$ cat config.mk
export PLATFORM = asap7
export DESIGN_NAME = pos_cell_access_ctrl
export DESIGN_NICKNAME = d
export VERILOG_FILES = /design/src/rtl/pos_cell_access_ctrl.sv
export SDC_FILE = /design/constraint.sdc
export NUM_CORES = 1
export LEC_CHECK = 0
export BUFFER_PORTS_ARGS = -buffer_cell BUFx2_ASAP7_75t_R
export CORE_ASPECT_RATIO = 0.9
export CORE_MARGIN = 0.5
export CORE_UTILIZATION = 30
export CORNER = TC
export DETAILED_ROUTE_END_ITERATION = 8
export PLACE_DENSITY_LB_ADDON = 0.12
export SETUP_SLACK_MARGIN = 2.0
export SYNTH_ARGS = -nofsm -noshare
export SYNTH_HDL_FRONTEND = slang
export SYNTH_SLANG_ARGS = --single-unit
$ cat constraint.sdc
# times in ps, capacitances in fF
create_clock -name clk -period 665 [get_ports clk]
set_input_delay 66.5 -clock clk [delete_from_list [all_inputs] [get_ports clk]]
set_output_delay 66.5 -clock clk [all_outputs]
set_load 0.5 [all_outputs]
$ cat src/rtl/pos_cell_access_ctrl.sv
// Single-owner port controller for one per-cell position RAM: streams a whole
// cell (count word, then words 1..N) to the force reader, and grants motion-update writes when idle.
module pos_cell_access_ctrl #(
  parameter int DATA_WIDTH   = 96,
  parameter int PARTICLE_NUM = 220,
  parameter int ADDR_WIDTH   = 8
) (
  input  logic                  clk,
  input  logic                  rst_n,
  input  logic                  rd_start,
  output logic                  rd_busy,
  output logic                  rd_out_valid,
  output logic [DATA_WIDTH-1:0] rd_out_data,
  output logic                  rd_out_last,
  output logic                  rd_done,
  output logic [ADDR_WIDTH-1:0] rd_count,
  input  logic                  wr_req,
  input  logic [ADDR_WIDTH-1:0] wr_addr,
  input  logic [DATA_WIDTH-1:0] wr_data,
  output logic                  wr_grant,
  output logic [ADDR_WIDTH-1:0] mem_address,
  output logic [DATA_WIDTH-1:0] mem_data,
  output logic                  mem_rden,
  output logic                  mem_wren,
  input  logic [DATA_WIDTH-1:0] mem_q
);

  typedef enum logic [2:0] {
    IDLE,
    RD_CNT,
    RD_WAIT,
    RD_STREAM,
    RD_DRAIN
  } state_t;

  localparam logic [ADDR_WIDTH-1:0] MAX_CNT = ADDR_WIDTH'(PARTICLE_NUM - 1);

  state_t                state;
  logic                  wait_cnt;
  logic [ADDR_WIDTH-1:0] rd_ptr;
  logic [ADDR_WIDTH-1:0] next_ptr;
  logic [ADDR_WIDTH-1:0] cnt_raw;
  logic [ADDR_WIDTH-1:0] cnt_clamped;
  // Tags travelling with the read on the RAM port, then two stages to meet mem_q
  logic                  issue_stream;
  logic                  issue_last;
  logic                  valid_s1;
  logic                  last_s1;

  assign wr_grant    = wr_req & (state == IDLE) & ~rd_start;
  assign rd_out_data = mem_q;
  assign next_ptr    = rd_ptr + 1'b1;

  always_comb begin
    cnt_raw     = mem_q[ADDR_WIDTH-1:0];
    cnt_clamped = (cnt_raw > MAX_CNT) ? MAX_CNT : cnt_raw;
  end

  always_ff @(posedge clk) begin
    if (!rst_n) begin
      state        <= IDLE;
      wait_cnt     <= 1'b0;
      rd_ptr       <= '0;
      issue_stream <= 1'b0;
      issue_last   <= 1'b0;
      valid_s1     <= 1'b0;
      last_s1      <= 1'b0;
      rd_busy      <= 1'b0;
      rd_out_valid <= 1'b0;
      rd_out_last  <= 1'b0;
      rd_done      <= 1'b0;
      rd_count     <= '0;
      mem_address  <= '0;
      mem_data     <= '0;
      mem_rden     <= 1'b0;
      mem_wren     <= 1'b0;
    end else begin
      mem_rden     <= 1'b0;
      mem_wren     <= 1'b0;
      issue_stream <= 1'b0;
      issue_last   <= 1'b0;
      valid_s1     <= issue_stream;
      last_s1      <= issue_last;
      rd_out_valid <= valid_s1;
      rd_out_last  <= last_s1;
      // Completion follows the last beat; the empty-cell case overrides below
      rd_done      <= last_s1;

      case (state)
        IDLE: begin
          if (rd_start) begin
            state       <= RD_CNT;
            rd_busy     <= 1'b1;
            mem_rden    <= 1'b1;
            mem_address <= '0;
          end else if (wr_req) begin
            mem_wren    <= 1'b1;
            mem_address <= wr_addr;
            mem_data    <= wr_data;
          end
        end

        RD_CNT: begin
          state    <= RD_WAIT;
          wait_cnt <= 1'b0;
        end

        RD_WAIT: begin
          if (!wait_cnt) begin
            wait_cnt <= 1'b1;
          end else begin
            rd_count <= cnt_clamped;
            if (cnt_clamped == '0) begin
              rd_done <= 1'b1;
              state   <= RD_DRAIN;
            end else begin
              state        <= RD_STREAM;
              rd_ptr       <= ADDR_WIDTH'(1);
              mem_rden     <= 1'b1;
              mem_address  <= ADDR_WIDTH'(1);
              issue_stream <= 1'b1;
              issue_last   <= (cnt_clamped == ADDR_WIDTH'(1));
            end
          end
        end

        RD_STREAM: begin
          if (rd_ptr == rd_count) begin
            state <= RD_DRAIN;
          end else begin
            rd_ptr       <= next_ptr;
            mem_rden     <= 1'b1;
            mem_address  <= next_ptr;
            issue_stream <= 1'b1;
            issue_last   <= (next_ptr == rd_count);
          end
        end

        RD_DRAIN: begin
          if (rd_done) begin
            state   <= IDLE;
            rd_busy <= 1'b0;
          end
        end

        default: begin
          state   <= IDLE;
          rd_busy <= 1'b0;
        end
      endcase
    end
  end

endmodule

==> impl_metrics.csv, run 1 <==
group,metric,value,unit
outcome,outcome,"finished, final reports clean",
timing,period_minus_slack,486,ps
timing,post-route-period-util,73.1,%
cts,ctsResizeCount,0,
cts,clock_path_buffers,2,
worst_setup_path,end_kind,"output pin",
place,hpwl,1640,um
power_and_ir_drop,seqPwrFrac,38.0,%
synthesis,synth_top_area_share,41.6,%
worst_setup_path,rr_worst_depth,6,
cts,postCtsHoldBufs,0,
timing,max_freq,2060,MHz
die,die_h,17.8,um
global_routing,grt_pass1_vias,6511,
power_and_ir_drop,swShare,27.6,%
synthesis,yosys_warnings,1,
synthesis,synth.distinct_cells,31,
synthesis,synth.cell_area,94.0,um^2
place,io_buffers,242,
synthesis,synth_largest_area_cell,"DFFHQNx1",
timing,hold_viol,0,
min_path,hold_depth,2,
detailed_routing,wirelength,2290,um
die,core_region_area,311,um^2
min_path,hold_path_end,"rd_count[1]",
power_and_ir_drop,power_switching,248,uW
detailed_routing,viasPerCell,6.57,
detailed_routing,vias,6829,
worst_setup_path,required,599,ps
power_and_ir_drop,power_frac_comb,33.0,%
synthesis,synthXorXnorAreaFrac,2.76,%
synthesis,yosysSeqAreaShare,41.6,%
die,fp-row-count,62,
timing,maxSlewViolCount,0,
detailed_routing,drtPass1Iterations,3,
worst_setup_path,cp-start-kind,"flip-flop",
detailed_routing,antenna_left,0,
synthesis,synthFlopType,"DFFHQNx1",
timing,finalSetupTns,0,ps
worst_setup_path,crit_type,"flip-flop to output pin",
synthesis,synth-simple-area-share,16.3,%
global_routing,grt_max_degree,87,
layout,syn_to_final_growth,18.1,%
cts,htree_levels,4,
job,drv_cap,0,
cts,clk_pin_slew,16,ps
min_path,hold_class,"input port to flip-flop",
die,ios,419,
layout,instances_no_fill,1040,
power_and_ir_drop,p_int,652,uW
detailed_routing,first_iter_violations,179,
synthesis,syn_nets,986,
synthesis,postSynthCellCount,782,
place,dpl_cell_area,105,um^2
worst_setup_path,reg2reg_to,"mem_data[77]",
cts,cts_tree,"built",
detailed_routing,post_drt_wl_per_cell,2.20,um
layout,n_antenna_cell,0,
timing,finalSetupViolations,0,
synthesis,async_flop_share,0,%
layout,fin_area,111,um^2
synthesis,synth_comb_area_leader,"compound AO/OA/AOI/OAI gates",
timing,rsz0062_at_grt,"no",
power_and_ir_drop,p_leak,108,nW
timing,fin_worst_skew,6.18,ps
global_routing,grt_pass1_wl,3470,um
synthesis,avgSynthCellArea,0.120,um^2
worst_setup_path,rr_startpoint,"state[2]",
worst_setup_path,critPathArrivalTime,420,ps
power_and_ir_drop,pwr-share-clk,29.1,%
place,place_inst,1008,
layout,drive_gt1_share,59.7,%
die,die-area,350,um^2
cts,clock-root-buffer,"BUFx4",
timing,max_slew_margin,46.5,%
power_and_ir_drop,powerDensity,8100,nW/um^2
cts,numClockSinks,134,
worst_setup_path,ff2ff_setup_slack,228,ps
detailed_routing,drcViolationCount,0,
synthesis,synth_compound_area_share,21.2,%
synthesis,ys_ff_latch,134,
cts,cts_buffers,17,
power_and_ir_drop,vdd_ir_drop_max,0.00202,V
global_routing,grtUsageTotal,7.83,%
die,initial_core_util,30.2,%
cts,postCtsSetupBuffers,0,
min_path,min_from,"mem_q[1]",
synthesis,synth_adder_area_share,0,%
place,gp_congestion,0.531,
layout,nets,1107,
worst_setup_path,cp_max_fo,48,
global_routing,overflow,0,
synthesis,netlist_top_cells_area,"DFFHQNx1, OA211x2, BUFx2, OR2x2, INVx1",
cts,clock_latency,85,ps
timing,worst_pin_slew,171,ps
die,dieWidth,19.7,um
==> power by group through the flow <==
stage	Combinational (mW)	Sequential (mW)	Clock, mW
final	0.297	0.342	0.262
after detailed placement	0.299	0.350	0
after global placement	0.300	0.350	0
after floorplan	0.239	0.344	0
after global routing	0.315	0.343	0.275
after CTS	0.300	0.342	0.268
==> sequential cells by signal (all words and copies together) (netlist names), 3 cells and up <==
| register | cells |
|---|---|
| mem_address | 8 |
| mem_data | 96 |
| rd_count | 8 |
| rd_ptr | 8 |
| state | 3 |
==> synth_stat cells, types with 2 or more instances <==
cell type and n:
AND3x1 12, XNOR2x1 2, XNOR2x2 5, NAND3x1 3, AOI21x1 3, OA21x2 20
OR5x1 3, OR2x2 101, OAI21x1 3, INVx2 2, INVx1 140, NAND2x1 10
AO21x1 16, AND2x2 13, OA211x2 115, DFFHQNx1 134, BUFx6f 2, NOR2x1 4
OAI22x1 2, AO32x1 16, OR3x1 8, BUFx3 5, XOR2x2 9, AND4x1 3
BUFx2 137, OR4x1 9
==> metrics by stage <==
step / hold WS, ps / total power [mW] / utilization [%] / setup WS, ps
6_report: 9.72 / 0.900 / 35.7 / 179
5_1_grt: 4.94 / 0.933 / 35.7 / 152
4_1_cts: 7.29 / 0.910 / 35.7 / 166
3_5_place_dp: 61.7 / 0.649 / 33.8 / 224
3_3_place_gp: 61.6 / 0.650 / 33.8 / 229
2_1_floorplan: 60.3 / 0.583 / - / 378
==> layer usage <==
metal	track usage (%)	vias up	wire, um	share of wire [%]
M7	0	-	0	0
M6	0.333	0	6	0.26
M5	3.48	40	155	6.8
M2	18.9	3410	977	43
M4	3.52	277	246	11
M1	-	2697	-	-
M3	12.9	405	907	40
==> worst max-delay path, cell delays in order (launching register included) <==
cell and delay (ps):
DFFHQNx1 89, INVx1 43, OR4x1 81, INVx3 77, BUFx2 38
==> placed cells by master (no fill, tap or decap), drive strengths merged <==
cell type / instances
AND3: 12
XNOR2: 7
OA21: 20
OR4: 10
OR2: 101
NAND2: 10
AO21: 16
CKINVDC: 2
AND2: 13
OAI22: 2
XOR2: 9
OAI21: 3
NAND3: 3
AND4: 3
NOR2: 4
INV: 150
BUF: 269
OA211: 115
OR3: 9
DFFHQN: 134
AOI21: 3
AND5: 1
OR5: 3
AO31: 1
AO32: 16
==> cell families after synthesis <==
kind of cell / after synthesis
buf+inv: 287
xor+xnor: 16
flops: 134
compound gates: 176
simple gates: 169
==> how the worst max path moves through the flow <==
stage | from | to | depth (start not counted)
6_report | state[2] | wr_grant | 4
5_1_grt | state[2] | wr_grant | 4
4_1_cts | state[2] | wr_grant | 4
3_5_place_dp | state[2] | mem_data[79] | 6
3_3_place_gp | state[2] | mem_data[76] | 6
2_1_floorplan | rd_ptr[3] | issue_last | 6
==> layout make-up <==
class                      instances  area [um^2]
timing repair buffer             247         18.2
sequential                       134         39.1
clock inverter                    10         1.37
multi-input combinational        361         37.9
clock buffer                      22         4.64
tap                              124         3.62
inverter                         142         6.25
fill                            1572          200
Power figures use the tool's default switching activity.
==> inputs of run 2 (changes only) <==
==> constraint.sdc (replaced) <==
# times in ps, capacitances in fF
create_clock -name clk -period 450 [get_ports clk]
set_input_delay 45 -clock clk [delete_from_list [all_inputs] [get_ports clk]]
set_output_delay 45 -clock clk [all_outputs]
set_load 0.5 [all_outputs]
==> run 2 against run 1 <==
  * Design area rose by 6.9%
  * Sequential cell count unchanged
  * Register-to-register slack lost 130 ps
  * Setup slack worse by 150 ps
  * Wire length up 3.1%
  * Sequential share of layout area is 2.3 points lower
  * Total power grew 52%
  * Via count up 6.4%
  * Largest power group unchanged
==> impl_metrics.csv, run 2 (synthesis gave the netlist of run 1 again) <==
group,metric,value,unit
die,dieWidth,19.7,um
worst_setup_path,crit_path_top_delay_cell,"DFFHQNx1",
timing,rsz0062_at_grt,"no",
cts,htree_levels,4,
worst_setup_path,cp_max_fo,31,
cts,numClockSinks,134,
die,die-area,350,um^2
die,ios,419,
job,drv_cap,0,
cts,postCtsSetupBuffers,0,
timing,max_slew_margin,46.9,%
cts,cts_buffers,17,
detailed_routing,first_iter_violations,169,
worst_setup_path,path_buf_inv,4,
place,pre_cts_ws,95.0,ps
power_and_ir_drop,p_leak,116,nW
place,place_inst,1009,
worst_setup_path,crit_family,"buffers and inverters",
layout,largest_reg_flops,96,
cts,cts_tree,"built",
place,io_buffers,242,
global_routing,grt_max_degree,97,
layout,instances_no_fill,1144,
detailed_routing,antenna_left,0,
worst_setup_path,crit_chain,"AND2x2 -> INVx1 -> OR4x1 -> INVx3 -> BUFx6f -> BUFx2",
layout,final_cell_mix,"BUFx2, INVx1, DFFHQNx1, OA211x2, OR2x2",
worst_setup_path,slowest_delay,85,ps
timing,worst_pin_slew,170,ps
outcome,outcome,"finished, final reports clean",
timing,maxSlewViolCount,0,
layout,drive_gt1_share,63.9,%
worst_setup_path,cp-start-kind,"flip-flop",
layout,final_common_cell,"BUFx2",
worst_setup_path,required,405,ps
layout,syn_to_final_growth,26.3,%
cts,clk_pin_slew,15,ps
detailed_routing,vias,7264,
die,core_region_area,311,um^2
place,hpwl,1650,um
min_path,hold_class,"input port to flip-flop",
layout,largest_register,"mem_data",
detailed_routing,drcViolationCount,0,
global_routing,grt_pass1_vias,6981,
timing,finalSetupTns,0,ps
die,die_h,17.8,um
die,fp-row-count,62,
worst_setup_path,end_kind,"output pin",
layout,n_antenna_cell,0,
global_routing,grtUsageTotal,8.13,%
worst_setup_path,critPathArrivalTime,379,ps
die,initial_core_util,30.2,%
power_and_ir_drop,powerDensity,11500,nW/um^2
worst_setup_path,crit_type,"flip-flop to output pin",
detailed_routing,wirelength,2360,um
timing,post-route-period-util,94.2,%
place,gp_congestion,0.529,
detailed_routing,post_drt_wl_per_cell,2.07,um
layout,fillCellCount,1563,
cts,clock_latency,84,ps
timing,layout_setup_ws,26.1,ps
timing,period_minus_slack,424,ps
timing,finalSetupViolations,0,
detailed_routing,viasPerCell,6.35,
timing,fin_worst_skew,5.95,ps
timing,hold_viol,0,
timing,max_freq,2360,MHz
layout,nets,1211,
global_routing,overflow,0,
power_and_ir_drop,vdd_ir_drop_max,0.00291,V
global_routing,grt_pass1_wl,3640,um
cts,clock-root-buffer,"BUFx4",
detailed_routing,drtPass1Iterations,3,
cts,clock_path_buffers,2,
[run 2: routing by layer]
metal	wire [um]	global-route usage, %
M4	227	3.01
M5	123	2.74
M2	1000	19.6
M3	1010	14.5
M7	0	0
M6	6	0.333
[run 2: worst paths after layout]
| kind | cells after the start | from | slack [ps] | to |
|---|---|---|---|---|
| max | 6 | state[1] | 26 | wr_grant |
| min reg2reg | 2 | issue_stream | 57 | valid_s1 |
| max reg2reg | 7 | state[1] | 103 | mem_data[95] |
| min | 3 | mem_q[1] | 5 | rd_count[1] |
[run 2: where the power goes]
part / internal [mW] / leakage, nW / switching (mW)
clock network: 0.238 / 8.48 / 0.163
logic: 0.272 / 77.3 / 0.185
registers: 0.476 / 29.9 / 0.0295
total: 0.986 / 116 / 0.378
[run 2: per-stage QoR]
step | cell area [um^2] | utilization [%] | hold slack (ps) | total power, mW
floorplan | 94.0 | - | 55.8 | 0.861
global placement | 105 | 33.8 | 60.9 | 0.964
detailed placement | 105 | 33.8 | 60.9 | 0.962
CTS | 119 | 38.2 | 2.20 | 1.38
global route | 119 | 38.2 | 0.617 | 1.41
finish | 119 | 38.2 | 4.63 | 1.36
[run 2: timing repair]
item / in CTS / in global routing
endpoints found under the setup margin: 0 / 1
hold buffers: 103 / 0
gates resized for setup: 0 / 1
endpoints found under the hold margin: 103 / 0
[run 2: area by class of cell]
class	instances	area (um^2)	area share, %
Sequential cell	134	39.1	32.9
Clock buffer	22	4.83	4.06
Multi-Input combinational cell	361	37.9	31.9
Tap cell	124	3.62	3.05
Timing Repair Buffer	351	25.9	21.8
Clock inverter	10	1.17	0.982
Inverter	142	6.25	5.27
[run 2: tightest hold or removal path: cells and delay by family]
family,cells,cell delay (ps)
buf+inv,2,34
compound gates,1,23
==> inputs of run 3 (changes only) <==
--- a/config.mk
+++ b/config.mk
@@ -12,7 +12,7 @@
 export CORNER = TC
 export DETAILED_ROUTE_END_ITERATION = 8
 export PLACE_DENSITY_LB_ADDON = 0.12
-export SETUP_SLACK_MARGIN = 2.0
+export SETUP_SLACK_MARGIN = 50.0
 export SYNTH_ARGS = -nofsm -noshare
 export SYNTH_HDL_FRONTEND = slang
 export SYNTH_SLANG_ARGS = --single-unit
==> run 3 against run 2 <==
  * Maximum frequency grew 11%
  * Critical endpoint unchanged
  * Critical path type unchanged
  * Combinational power rose by 3%
  * First-iteration DRC count shrank 7.7%
  * Design area is 0.64% higher
  * Largest cell class unchanged
  * Setup slack better by 42 ps
==> impl_metrics.csv, run 3 (synthesis gave the netlist of run 1 again) <==
group,metric,value,unit
outcome,outcome,"finished, final reports clean",
global_routing,grt_pass1_wl,3660,um
die,die-area,350,um^2
die,die_h,17.8,um
die,dieWidth,19.7,um
cts,clock-root-buffer,"BUFx4",
timing,finalSetupTns,0,ps
detailed_routing,vias,7311,
timing,rsz0062_at_grt,"no",
power_and_ir_drop,vdd_ir_drop_max,0.00291,V
power_and_ir_drop,powerDensity,11500,nW/um^2
power_and_ir_drop,p_leak,117,nW
global_routing,grtUsageTotal,8.18,%
layout,n_antenna_cell,0,
global_routing,overflow,0,
timing,max_slew_margin,42.4,%
global_routing,grt_pass1_vias,6985,
die,core_region_area,311,um^2
cts,clock_path_buffers,2,
detailed_routing,wirelength,2390,um
timing,post-route-period-util,84.9,%
timing,max_freq,2620,MHz
detailed_routing,drtPass1Iterations,4,
timing,fin_worst_skew,5.40,ps
place,dpl_cell_area,105,um^2
min_path,hold_class,"input port to flip-flop",
layout,fin_area,119,um^2
timing,hold_viol,0,
die,fp-row-count,62,
job,drv_cap,0,
worst_setup_path,critPathArrivalTime,337,ps
cts,cts_buffers,17,
die,initial_core_util,30.2,%
cts,clk_pin_slew,16,ps
layout,largest_reg_flops,96,
layout,final_cell_mix,"BUFx2, INVx1, DFFHQNx1, OA211x2, OR2x2",
cts,numClockSinks,134,
place,hpwl,1650,um
worst_setup_path,required,405,ps
worst_setup_path,crit_chain,"INVx2 -> OR4x2 -> INVx5 -> BUFx6f -> BUFx2",
place,place_inst,1009,
timing,period_minus_slack,382,ps
timing,maxSlewViolCount,0,
place,gp_congestion,0.529,
detailed_routing,post_drt_wl_per_cell,2.07,um
layout,syn_to_final_growth,27.1,%
detailed_routing,viasPerCell,6.35,
layout,largest_register,"mem_data",
cts,cts_tree,"built",
place,io_buffers,242,
layout,nets,1219,
detailed_routing,drcViolationCount,0,
cts,clock_latency,84,ps
worst_setup_path,crit_path_top_delay_cell,"DFFHQNx2",
cts,htree_levels,4,
timing,worst_pin_slew,184,ps
worst_setup_path,cp_max_fo,20,
timing,finalSetupViolations,0,
worst_setup_path,crit_type,"flip-flop to output pin",
worst_setup_path,slowest_delay,81,ps
detailed_routing,first_iter_violations,156,
layout,drive_gt1_share,64.6,%
layout,instances_no_fill,1152,
timing,whs,4.46,ps
layout,final_common_cell,"BUFx2",
worst_setup_path,end_kind,"output pin",
worst_setup_path,cp-start-kind,"flip-flop",
power_and_ir_drop,p_total,1.38,mW
detailed_routing,antenna_left,0,
die,ios,419,
global_routing,grt_max_degree,97,
[run 3: cell types whose count changed in the layout (fill, tap and decap cells not counted), sizes merged]
cell / delta
INV: +1
BUF: +7
[run 3: area by class of cell]
cell class | instances | area [um^2]
Fill cell | 1571 | 191
Tap cell | 124 | 3.62
Timing Repair inverter | 1 | 0.0583
Inverter | 142 | 6.30
Sequential cell | 134 | 39.1
Clock buffer | 22 | 4.83
Multi-Input combinational cell | 361 | 37.9
Clock inverter | 10 | 1.17
Timing Repair Buffer | 358 | 26.5
[run 3: worst paths after layout]
path / startpoint / slack (ps) / cells after the start / to
setup / recovery: state[2] / 68 / 5 / wr_grant
hold / removal: mem_q[1] / 4 / 3 / rd_count[1]
setup reg to reg: rd_ptr[0] / 110 / 5 / mem_address[6]
hold reg to reg: issue_stream / 57 / 2 / valid_s1
[run 3: critical path, delay by kind of cell (launching register included)]
| family | cells | cell delay (ps) |
|---|---|---|
| simple gates | 1 | 61 |
| buf+inv | 4 | 105 |
| flops | 1 | 81 |
[run 3: stage by stage]
step	setup WS [ps]	utilization [%]
3_5_place_dp	95.0	33.8
2_1_floorplan	163	-
6_report	67.8	38.4
3_3_place_gp	97.1	33.8
5_1_grt	51.4	38.4
4_1_cts	53.1	38.2
[run 3: power by group]
group / internal (mW) / switching (mW)
Clock: 0.238 / 0.164
Combinational: 0.280 / 0.191
Sequential: 0.477 / 0.0265
Total: 0.995 / 0.381
[run 3: per-layer routing]
metal,track usage (%),wire [um],vias up
M7,0,0,-
M6,0.333,6,0
M5,2.74,123,40
M4,3.01,239,253
M3,14.7,1020,443
M2,19.7,1000,3655
M1,-,-,2920
[run 3: what timing repair did]
action,in CTS,in global routing
endpoints found under the hold margin,103,0
cloned,1,0
setup buffers,0,7
hold buffers,103,0
resized for setup,6,1
endpoints found under the setup margin,1,1
